$ cat config.mk
export PLATFORM = ihp-sg13g2
export DESIGN_NAME = pkt_receiver
export DESIGN_NICKNAME = d
export VERILOG_FILES = /design/src/rtl/pkt_receiver.sv
export SDC_FILE = /design/constraint.sdc
export NUM_CORES = 1
export LEC_CHECK = 0
export ABC_AREA = 0
export BUFFER_PORTS_ARGS = -buffer_cell sg13g2_buf_2
export CAP_MARGIN = 20
export CORE_UTILIZATION = 23
export DETAILED_ROUTE_END_ITERATION = 8
export GPL_ROUTABILITY_DRIVEN = 0
export MAX_ROUTING_LAYER = Metal4
export SLEW_MARGIN = 25
export SYNTH_ARGS = -nofsm -noshare
export SYNTH_HDL_FRONTEND = slang
export SYNTH_SLANG_ARGS = --single-unit
$ cat constraint.sdc
create_clock -name clock -period 3 [get_ports clock]
set_input_delay 0.6 -clock clock [delete_from_list [all_inputs] [get_ports clock]]
set_output_delay 0.6 -clock clock [all_outputs]
set_load 0.01 [all_outputs]
$ cat src/rtl/pkt_receiver.sv
`default_nettype none
// +----------------------------------------------------------------------------+
// | Module      : pkt_receiver                                                 |
// | Description : Serial packet receiver: SYNC hunt, PID check, 64-bit payload |
// |               capture with CRC16 residual check and end-of-packet report.  |
// | Revision    : 1.0 - initial release                                        |
// +----------------------------------------------------------------------------+
module pkt_receiver #(
  parameter logic [3:0] PID_DATA0 = 4'b0011,
  parameter logic [7:0] SYNC_PAT  = 8'b1000_0000
) (
  input  logic        clock,
  input  logic        reset,
  input  logic        bit_in,
  input  logic        bit_valid,
  input  logic        eop,
  output logic        rec_start,
  output logic        rec_DATA0,
  output logic        data_valid,
  output logic [63:0] data_rec,
  output logic        rec_other,
  output logic [3:0]  pid_rec,
  output logic        pid_err
);

  localparam logic [1:0]  c_S_HUNT   = 2'd0;
  localparam logic [1:0]  c_S_PID    = 2'd1;
  localparam logic [1:0]  c_S_BODY   = 2'd2;
  localparam logic [1:0]  c_S_REPORT = 2'd3;
  localparam logic [15:0] c_CRC_POLY = 16'h8005;
  localparam logic [15:0] c_CRC_INIT = 16'hFFFF;
  localparam logic [15:0] c_CRC_RES  = 16'h800D;
  localparam logic [6:0]  c_CNT_MAX  = 7'd127;

  logic [1:0]  r_state;
  logic [1:0]  w_state_next;
  logic [6:0]  r_hist;
  logic [6:0]  r_pid_sr;
  logic [6:0]  r_cnt;
  logic [15:0] r_crc;
  logic [63:0] r_payload;
  logic [63:0] r_data_rec;
  logic [3:0]  r_pid_rec;
  logic        r_pid_err;

  logic [7:0]  w_hist;
  logic [7:0]  w_pid;
  logic        w_sync_hit;
  logic        w_pid_last;
  logic        w_pid_ok;
  logic        w_crc_fb;
  logic [15:0] w_crc_next;
  logic        w_report;

  // 8-bit history window: the seven stored bits plus the bit arriving now
  assign w_hist     = {bit_in, r_hist};
  assign w_pid      = {bit_in, r_pid_sr};
  assign w_sync_hit = bit_valid && (w_hist == SYNC_PAT);
  assign w_pid_last = bit_valid && (r_cnt == 7'd7);
  assign w_pid_ok   = (w_pid[7:4] == ~w_pid[3:0]);
  assign w_crc_fb   = r_crc[15] ^ bit_in;
  assign w_crc_next = {r_crc[14:0], 1'b0} ^ (w_crc_fb ? c_CRC_POLY : 16'h0000);

  always_ff @(posedge clock) begin
    if (reset) begin
      r_state <= c_S_HUNT;
    end else begin
      r_state <= w_state_next;
    end
  end

  always_comb begin
    w_state_next = r_state;
    case (r_state)
      c_S_HUNT:   if (w_sync_hit) w_state_next = c_S_PID;
      c_S_PID: begin
        if (eop) begin
          w_state_next = c_S_HUNT;
        end else if (w_pid_last) begin
          w_state_next = w_pid_ok ? c_S_BODY : c_S_HUNT;
        end
      end
      c_S_BODY:   if (eop) w_state_next = c_S_REPORT;
      default:    w_state_next = c_S_HUNT;
    endcase
  end

  always_ff @(posedge clock) begin
    if (reset) begin
      r_hist     <= '0;
      r_pid_sr   <= '0;
      r_cnt      <= '0;
      r_crc      <= '0;
      r_payload  <= '0;
      r_data_rec <= '0;
      r_pid_rec  <= '0;
      r_pid_err  <= 1'b0;
    end else begin
      r_pid_err <= 1'b0;
      case (r_state)
        c_S_HUNT: begin
          r_cnt <= '0;
          if (bit_valid) r_hist <= w_sync_hit ? '0 : w_hist[7:1];
        end
        c_S_PID: begin
          if (eop) begin
            r_pid_err <= 1'b1;
          end else if (bit_valid) begin
            r_pid_sr <= w_pid[7:1];
            r_cnt    <= r_cnt + 7'd1;
            if (r_cnt == 7'd7) begin
              r_cnt <= '0;
              r_crc <= c_CRC_INIT;
              if (w_pid_ok) r_pid_rec <= w_pid[3:0];
              else          r_pid_err <= 1'b1;
            end
          end
        end
        c_S_BODY: begin
          if (bit_valid) begin
            // Payload keeps only the first 64 body bits; CRC sees every bit
            if (r_cnt < 7'd64) r_payload <= {bit_in, r_payload[63:1]};
            r_crc <= w_crc_next;
            if (r_cnt != c_CNT_MAX) r_cnt <= r_cnt + 7'd1;
          end
        end
        default: begin
          if ((r_pid_rec == PID_DATA0) && (r_cnt >= 7'd64)) r_data_rec <= r_payload;
        end
      endcase
    end
  end

  assign w_report = (r_state == c_S_REPORT) && !reset;

  always_comb begin
    rec_start  = (r_state != c_S_HUNT) && !reset;
    rec_DATA0  = w_report && (r_pid_rec == PID_DATA0);
    rec_other  = w_report && (r_pid_rec != PID_DATA0);
    data_valid = rec_DATA0 && (r_cnt == 7'd80) && (r_crc == c_CRC_RES);
    pid_err    = r_pid_err && !reset;
    data_rec   = r_data_rec;
    pid_rec    = r_pid_rec;
  end

endmodule
`default_nettype wire

==> results of run 1 <==
==> power breakdown <==
| group | internal [mW] | switching, mW | total (mW) |
|---|---|---|---|
| Sequential | 3.11 | 0.00181 | 3.11 |
| Combinational | 0.0171 | 0.0657 | 0.0829 |
| Clock | 1.59 | 0.772 | 2.37 |
==> worst max path at each step <==
stage,start,endpoint,depth (start not counted)
floorplan,reset,data_valid,5
global placement,bit_valid,r_payload[1]$_SDFFE_PP0P_,7
detailed placement,bit_valid,r_payload[16]$_SDFFE_PP0P_,7
CTS,pid_rec[2]$_SDFFE_PP0P_,data_valid,4
global route,pid_rec[2]$_SDFFE_PP0P_,data_valid,4
finish,reset,data_valid,6
==> logic make-up (layout without fill, tap and decap cells) <==
kind of cell	after synthesis	in the layout	synth area share, %
AND/OR/NAND/NOR	380	380	21.4
AO/OA/AOI/OAI	185	185	12.5
flip-flops	172	172	59.4
buffers and inverters	93	239	5.69
XOR/XNOR	4	4	0.410
multiplexers	4	4	0.512
other	1	172	0.0512
==> cells in the mapped netlist (all sizes together) (3+ instances only) <==
master,n
nand2b,8
or4,5
or2,6
nand2,294
nor2,8
nand3,6
nor3,5
and2,5
buf,67
inv,26
a21oi,151
xnor2,3
and3,3
nand4,4
dfrbpq,172
mux2,4
o21ai,12
nor2b,14
a22oi,5
a221oi,16
or3,7
nor4,14
==> worst register-to-register path, stage delays in order, from the launching register on <==
cell and delay, ps:
dfrbpq_1 190, nand2b_1 140, or4_1 290, buf_1 230, buf_1 190, buf_1 150, buf_1 160, buf_1 180
nand2_1 90, a21oi_1 70
==> placed cells by master, fill, tap and decap left out, types with 2 or more instances in the layout <==
cell and count:
or2_2 4, nand3_1 6, or4_1 4, a221oi_1 16, a22oi_1 5, nor4_1 13
buf_16 16, nand2b_1 8, or3_1 6, nor2b_1 13, nand4_1 4, dfrbpq_1 172
buf_8 35, buf_1 73, and2_1 5, o21ai_1 12, mux2_1 4, a21oi_1 151
and3_1 3, nor3_1 5, xnor2_1 3, or2_1 2, nor2_1 8, tiehi 172
inv_1 38, nand2_1 293, buf_2 77
==> flip-flops by register name (all words and copies together), names as in the netlist <==
name       count
r_pid_err      1
r_state        2
r_payload     64
r_pid_sr       7
r_hist         7
r_crc         16
r_cnt          7
pid_rec        4
data_rec      64
==> cell type report <==
class | count | area, um^2 | share of cell area [%]
Clock buffer | 49 | 1500 | 8.55
Clock inverter | 12 | 65.3 | 0.371
Inverter | 26 | 142 | 0.804
Multi-Input combinational cell | 573 | 4940 | 28.1
Sequential cell | 172 | 8430 | 47.9
Tie cell | 172 | 1250 | 7.09
Timing Repair Buffer | 152 | 1280 | 7.25
==> layer usage <==
metal	GRT usage [%]	share of wire [%]	wire length, um	vias to the layer above
Metal1	-	-	-	3371
Metal2	10.5	56	14100	2726
Metal3	6.69	43	10900	68
Metal4	0	1.1	284	0
Metal5	-	0	0	-
==> stage by stage <==
stage	worst slack, ps	hold WS (ps)	power (mW)
floorplan	1110	273	3.20
global placement	976	287	3.22
detailed placement	893	289	3.22
CTS	921	291	5.61
global route	850	309	5.73
finish	985	295	5.56
==> results.yml, run 1 <==
run_status:
  run_status: "complete, but fails checks"
  violations: "fanout limit"
setup_path:
  reg2reg_from: "pid_rec[2]$_SDFFE_PP0P_"
  rr_worst_depth: 9
  crit_top_cell: "buf_2"
  arrival_ps: 1410
  critical_path_class: "input pin to output pin"
  critPathBufInv: 3
  r2r_end: "data_rec[18]$_SDFFE_PP0P_"
  worstPathCellList: "buf_2 -> inv_1 -> nand2_1 -> or4_2 -> nor3_1 -> buf_2"
  startpoint_type: "input pin"
  slowest_stage: "or4_2"
  critPathRequiredTime_ps: 2400
  ff2ff_setup_slack_ps: 1190
  end_kind: "output pin"
  cpPeakStageDelay_ps: 250
  cp_max_fo: 7
  crit_family: "simple AND/OR/NAND/NOR gates"
place:
  hpwl_mm: 19.1
  io_buffers: 77
  place_area_um2: 16000
  place_inst: 1095
clock_tree:
  clk-insertion-delay-late_ps: 370
  cts_inserted_buffers: 49
  max-clock-path-buffers: 3
  clock_sinks: 172
  cts_hold_buf: 0
  cts.repair.resized: 0
  cts_tree: "done"
  cts_root_buf: "buf_8"
  htreeDepth: 5
  post-cts-setup-buffer-count: 0
  clk_pin_slew_ps: 30
final_layout:
  area.growth.synth_to_final_pct: 24.1
  final_cells: 1156
  antenna_cells: 0
  fillers: 4117
  postLayoutCoreUtil_pct: 28.9
  final_area_um2: 17600
  final_nets: 1151
  drive_gt1_share_pct: 11.9
min_path:
  hold_path_end: "data_rec[21]$_SDFFE_PP0P_"
  worstHoldPathType: "flip-flop to flip-flop"
  min_path_cells: 2
  worstHoldStart: "data_rec[21]$_SDFFE_PP0P_"
job:
  drv_cap: 0
synth:
  ys.flop_type: "dfrbpq_1"
  avgSynthCellArea_um2: 16.9
  syn_area_um2: 14200
  synth_top_area_share_pct: 59.4
  synthDistinctLibCells: 36
  synthTopCellsByArea: "dfrbpq_1, nand2_1, a21oi_1"
  synth_seq_cells: 172
  ys_warn_count: 1
  yosysTopAreaCell: "dfrbpq_1"
  seq_area_frac_synth_pct: 59.4
  synthCells: 839
die:
  num_rows: 65
  dieHeight_um: 283
  die_x_um: 283
  die-area_um2: 80200
  taps: 0
  core_um2: 60900
  initial_utilization_pct: 23.3
  io_pins: 78
drt:
  wl_mm: 25.3
  dr.pass1.iters: 6
  drc_errors: 0
  num_vias: 6165
  ant_nets: 0
  wire_per_inst_um: 21.9
  via_per_inst: 5.33
  drt_iter0_drc: 294
timing:
  slew_viol_final: 0
  skew_ps: 4.79
  relSlewSlack_pct: 79.1
  hold_viol: 0
  fanout_violations: 1
  worstMarginPinSlew_ps: 523
  fin_tns_setup_ps: 0
  fmax_mhz: 496
  period_share_pct: 67.2
  rsz0062_at_grt: "false"
  setup_viol: 0
  post-route-min-period_ps: 2010
global_route:
  antenna_found_initial: 0
  gr-total-overflow: 0
  grt.total_usage_pct: 5.81
  grt_first_pass_wirelength_mm: 40.4
  grt_max_degree: 17
  grt_pass1_vias: 6371
power:
  leakage_nw: 2770
  cellPowerDensity_nw_per_um2: 316
  peakVddDrop_uv: 4420
(Power assumes the default switching activity.)
==> run 2, diff against run 1 <==
clock period = 1.8 ns   (was 3 ns; I/O delays follow)
==> run 2 against run 1 <==
  * Critical path depth decreased by 1
  * Total power is 67% higher
  * First-iteration DRC count down 33%
  * Combinational power rose by 69%
  * The flow still finishes with violations (fanout limit)
  * Clock skew is 5.8 ps higher
  * Clock power rose by 67%
  * Die area unchanged
  * Critical path type is now flip-flop to output pin
  * Sequential cell count stayed put
  * Largest power group unchanged
==> results.yml, run 2 (synthesized netlist as in run 1, its figures left out) <==
run_status:
  run_status: "complete, but fails checks"
  violations: "fanout limit"
place:
  place_inst: 1104
  post-place-ws_ps: 173
  hpwl_mm: 19.6
  io_buffers: 77
drt:
  dr.pass1.iters: 4
  wl_metal4_um: 362
  metal3_length_mm: 11.3
  drc_errors: 0
  via_per_inst: 5.27
  ant_nets: 0
  num_vias: 6145
  wl_metal2_mm: 14.3
  wl_mm: 26.0
  wire_per_inst_um: 22.3
  drt_iter0_drc: 198
timing:
  skew_ps: 10.6
  rsz0062_at_grt: "false"
  fmax_mhz: 600
  whs_ps: 294
  period_share_pct: 92.5
  post-route-min-period_ps: 1670
  relSlewSlack_pct: 86.3
  fin_tns_setup_ps: 0
  timing.final.ws_setup_ps: 135
  worstMarginPinSlew_ps: 344
  hold_viol: 0
  slew_viol_final: 0
  setup_viol: 0
  fanout_violations: 1
setup_path:
  critPathRequiredTime_ps: 1440
  rr_worst_depth: 7
  end_kind: "output pin"
  reg2reg_from: "pid_rec[3]$_SDFFE_PP0P_"
  cp_max_fo: 3
  startpoint: "r_crc[9]$_SDFFE_PP0P_"
  crit_end: "data_valid"
  r2r_end: "data_rec[40]$_SDFFE_PP0P_"
  ff2ff_setup_slack_ps: 330
  arrival_ps: 1310
  critical_path_class: "flip-flop to output pin"
  startpoint_type: "flip-flop"
power:
  leakage_nw: 2760
  seqPwrFrac_pct: 55.9
  cellPowerDensity_nw_per_um2: 522
  peakVddDrop_uv: 7560
  power.switching_mw: 1.40
  internal-power_mw: 7.87
  combPwrFrac_pct: 1.5
  sw_frac_of_total_pct: 15.1
  p_clk_share_pct: 42.6
final_layout:
  area.growth.synth_to_final_pct: 25.4
  drive_gt1_share_pct: 12.8
  final_nets: 1160
  final_cell_mix: "nand2_1, dfrbpq_1, tiehi"
  antenna_cells: 0
  final_common_cell: "nand2_1"
  postLayoutCoreUtil_pct: 29.2
  fillers: 4090
  final_cells: 1165
clock_tree:
  cts_inserted_buffers: 49
  htreeDepth: 5
  cts_root_buf: "buf_8"
  clock_sinks: 172
  clk_pin_slew_ps: 30
  max-clock-path-buffers: 3
  cts_hold_buf: 0
  cts_tree: "done"
  post-cts-setup-buffer-count: 0
  clk-insertion-delay-late_ps: 380
die:
  dieHeight_um: 283
  num_rows: 65
  io_pins: 78
  die_x_um: 283
  taps: 0
  core_um2: 60900
  initial_utilization_pct: 23.3
  die-area_um2: 80200
global_route:
  grt_max_degree: 17
  grt_first_pass_wirelength_mm: 41.4
  gr-total-overflow: 0
  antenna_found_initial: 0
  grt.total_usage_pct: 5.99
  grt_pass1_vias: 6541
job:
  drv_cap: 0
min_path:
  worstHoldPathType: "flip-flop to flip-flop"
-- run 2: worst min path at each step --
stage,from,end,cells past startpoint
detailed placement,data_rec[20]$_SDFFE_PP0P_,data_rec[20]$_SDFFE_PP0P_,2
finish,data_rec[20]$_SDFFE_PP0P_,data_rec[20]$_SDFFE_PP0P_,2
CTS,reset,r_cnt[4]$_SDFFE_PP0P_,4
global placement,r_hist[0]$_SDFFE_PP0P_,r_hist[0]$_SDFFE_PP0P_,2
global route,reset,r_cnt[4]$_SDFFE_PP0P_,4
floorplan,r_payload[0]$_SDFFE_PP0P_,data_rec[0]$_SDFFE_PP0P_,2
-- run 2: through the flow --
| stage | power (mW) | cell area, um^2 |
|---|---|---|
| after floorplan | 5.34 | 15400 |
| after global placement | 5.36 | 16200 |
| after detailed placement | 5.36 | 16200 |
| after CTS | 9.37 | 17800 |
| after global routing | 9.57 | 17800 |
| final | 9.27 | 17800 |
-- run 2: what timing repair did --
action                     4_1_cts  5_1_grt
setup endpoints to repair        1        1
gates resized for setup          1        1
pin swaps                        0        1
-- run 2: critical path, cell delays in order (launching register included) --
cell      delay, ps
dfrbpq_1        170
inv_1            60
nand4_1         170
or4_2           240
nor3_2          160
buf_2           130
-- run 2: layout make-up --
cell class	count	area, um^2	share of cell area, %
clock buffers	49	1500	8.46
clock inverters	12	65.3	0.368
inverters	26	142	0.796
multi-input cells	573	4950	27.9
flip-flops and latches	172	8430	47.4
tie cells	172	1250	7.02
repair buffers	161	1440	8.09
-- run 2: routing by layer --
| layer | track usage [%] | vias to the layer above | part of all wire, % |
|---|---|---|---|
| Metal1 | - | 3390 | - |
| Metal2 | 10.8 | 2692 | 55 |
| Metal3 | 6.87 | 63 | 44 |
| Metal4 | 0.0536 | 0 | 1.4 |
| Metal5 | - | - | 0 |
-- run 2: power groups by stage --
stage	logic [mW]	clock network (mW)	registers, mW
2_1_floorplan	0.110	0	5.23
3_3_place_gp	0.133	0	5.23
3_5_place_dp	0.134	0	5.23
4_1_cts	0.134	4.05	5.18
5_1_grt	0.161	4.23	5.18
6_report	0.140	3.95	5.18
==> run 3, diff against run 2 <==
==> constraint.sdc (replaced) <==
create_clock -name clock -period 1.8 [get_ports clock]
set_input_delay 0.09 -clock clock [delete_from_list [all_inputs] [get_ports clock]]
set_output_delay 0.09 -clock clock [all_outputs]
set_load 0.01 [all_outputs]
==> run 3 against run 2 <==
  * The run still ends with fanout limit unresolved
  * Core utilization down 0.13 points
  * Final area down 0.46%
  * Clock power about the same
  * Clock skew down 1.7 ps
  * Clock-buffer cell count unchanged
  * Setup slack better by 230 ps
  * Wire length down 0.93%
  * Via count down 1.0%
  * First-iteration DRC count up 28%
  * Sequential power about the same
  * Total power down 0.16%
  * Critical path type unchanged
  * Critical endpoint unchanged
  * Largest cell class unchanged
  * Largest power group unchanged
==> results.yml, run 3 (synthesized netlist as in run 1, its figures left out) <==
timing:
  post-route-min-period_ps: 1430
  slew_viol_final: 0
  fanout_violations: 1
  worstMarginPinSlew_ps: 339
  period_share_pct: 79.5
  setup_viol: 0
  skew_ps: 8.86
  timing.final.ws_setup_ps: 369
  relSlewSlack_pct: 86.5
  fin_tns_setup_ps: 0
  hold_viol: 0
  fmax_mhz: 699
  rsz0062_at_grt: "false"
  whs_ps: 64.6
drt:
  dr.pass1.iters: 4
  via_per_inst: 5.22
  wl_mm: 25.8
  num_vias: 6083
  ant_nets: 0
  drc_errors: 0
  wire_per_inst_um: 22.1
  drt_iter0_drc: 254
setup_path:
  ff2ff_setup_slack_ps: 390
  end_kind: "output pin"
  reg2reg_from: "r_state[1]$_SDFFE_PP0P_"
  arrival_ps: 1340
  crit_family: "simple AND/OR/NAND/NOR gates"
  startpoint_type: "flip-flop"
  worstPathCellList: "nand2_2 -> or4_1 -> nor3_1 -> buf_2"
  rr_worst_depth: 5
  critical_path_class: "flip-flop to output pin"
  cpPeakStageDelay_ps: 320
  critPathRequiredTime_ps: 1710
  slowest_stage: "or4_1"
  cp_max_fo: 8
  critPathBufInv: 1
  r2r_end: "r_crc[2]$_SDFFE_PP0P_"
  startpoint: "r_state[0]$_SDFFE_PP0P_"
run_status:
  violations: "fanout limit"
  run_status: "complete, but fails checks"
final_layout:
  antenna_cells: 0
  area.growth.synth_to_final_pct: 24.8
  multiInputGateArea_um2: 4940
  fillers: 4075
  drive_gt1_share_pct: 12.3
  final_cell_mix: "nand2_1, dfrbpq_1, tiehi"
  final_nets: 1161
  seq_area_um2: 8430
  final_common_cell: "nand2_1"
power:
  cellPowerDensity_nw_per_um2: 523
  leakage_nw: 2770
  seqPwrFrac_pct: 56.0
  power.switching_mw: 1.39
  sw_frac_of_total_pct: 15.0
  combPwrFrac_pct: 1.5
  internal-power_mw: 7.87
  peakVddDrop_uv: 13100
  p_clk_share_pct: 42.5
clock_tree:
  cts_tree: "done"
  clock_sinks: 172
  cts_root_buf: "buf_8"
  post-cts-setup-buffer-count: 0
  max-clock-path-buffers: 3
  htreeDepth: 5
  clk-insertion-delay-late_ps: 380
  cts_inserted_buffers: 49
  clk_pin_slew_ps: 30
global_route:
  use_metal2_pct: 10.9
  metal4_usage_pct: 0
  gr-total-overflow: 0
  grt.total_usage_pct: 5.87
  antenna_found_initial: 0
  grt_busiest_layer: "Metal2"
  grt_pass1_vias: 6300
  grt_max_degree: 17
  grt_first_pass_wirelength_mm: 40.5
  grtUsagemetal3_pct: 6.56
job:
  drv_cap: 0
die:
  dieHeight_um: 283
  taps: 0
  die_x_um: 283
  die-area_um2: 80200
  initial_utilization_pct: 23.3
  core_um2: 60900
  num_rows: 65
  io_pins: 78
place:
  hpwl_mm: 19.6
  post-place-ws_ps: 296
  io_buffers: 77
min_path:
  min_path_cells: 5
  worstHoldStart: "eop"
  worstHoldPathType: "input pin to flip-flop"
  hold_path_end: "r_state[1]$_SDFFE_PP0P_"
==> run 3: changes by cell type in the layout (fill, tap and decap cells not counted), sizes merged <==
| cell | delta |
|---|---|
| dlygate4sd3 | +2 |
| buf | -1 |
==> run 3: how the worst max path moves through the flow <==
| stage | end | depth (start not counted) | slack (ps) |
|---|---|---|---|
| after CTS | data_valid | 4 | 260 |
| after detailed placement | r_payload[7]$_SDFFE_PP0P_ | 6 | 300 |
| after global routing | r_payload[9]$_SDFFE_PP0P_ | 6 | 150 |
| after floorplan | pid_rec[1]$_SDFFE_PP0P_ | 5 | 580 |
| final | data_valid | 4 | 370 |
| after global placement | r_payload[7]$_SDFFE_PP0P_ | 6 | 300 |
==> run 3: final cells by class <==
cell class              instances  area share (%)
inverters                      26           0.800
repair buffers                162            7.73
flip-flops and latches        172            47.6
clock buffers                  49            8.50
clock inverters                12           0.369
multi-input cells             573            27.9
tie cells                     172            7.06
==> run 3: through the flow <==
stage	std cells	cell area, um^2	util [%]	total power, mW
after floorplan	1010	15400	-	5.34
after global placement	1103	16100	26.4	5.36
after detailed placement	1103	16100	26.4	5.36
after CTS	1166	17700	29.1	9.33
after global routing	1166	17700	29.1	9.53
final	1166	17700	29.1	9.26
==> run 3: worst register-to-register path, stage delays in order, from the launching register on <==
cell and delay (ps):
dfrbpq_1 230, buf_1 160, nor2b_1 280, o21ai_1 230, buf_1 170, a221oi_1 180
==> run 3: per-layer routing <==
| layer | up-vias | wire length (um) | share of wire (%) |
|---|---|---|---|
| Metal1 | 3396 | - | - |
| Metal2 | 2639 | 14600 | 57 |
| Metal3 | 48 | 10900 | 42 |
| Metal4 | 0 | 261 | 1.0 |
| Metal5 | - | 0 | 0 |
==> run 3: power by group through the flow <==
stage                     clock, mW  sequential [mW]  combinational [mW]
final                          3.93             5.18               0.141
after global routing           4.19             5.18               0.163
after CTS                      4.01             5.18               0.137
after detailed placement          0             5.23               0.134
after global placement            0             5.23               0.133
after floorplan                   0             5.23               0.110
==> run 3: repair_timing <==
| item | in CTS | in global routing |
|---|---|---|
| endpoints found under the hold margin | 3 | 0 |
| hold buffers | 2 | 0 |
| gates resized for setup | 0 | 0 |
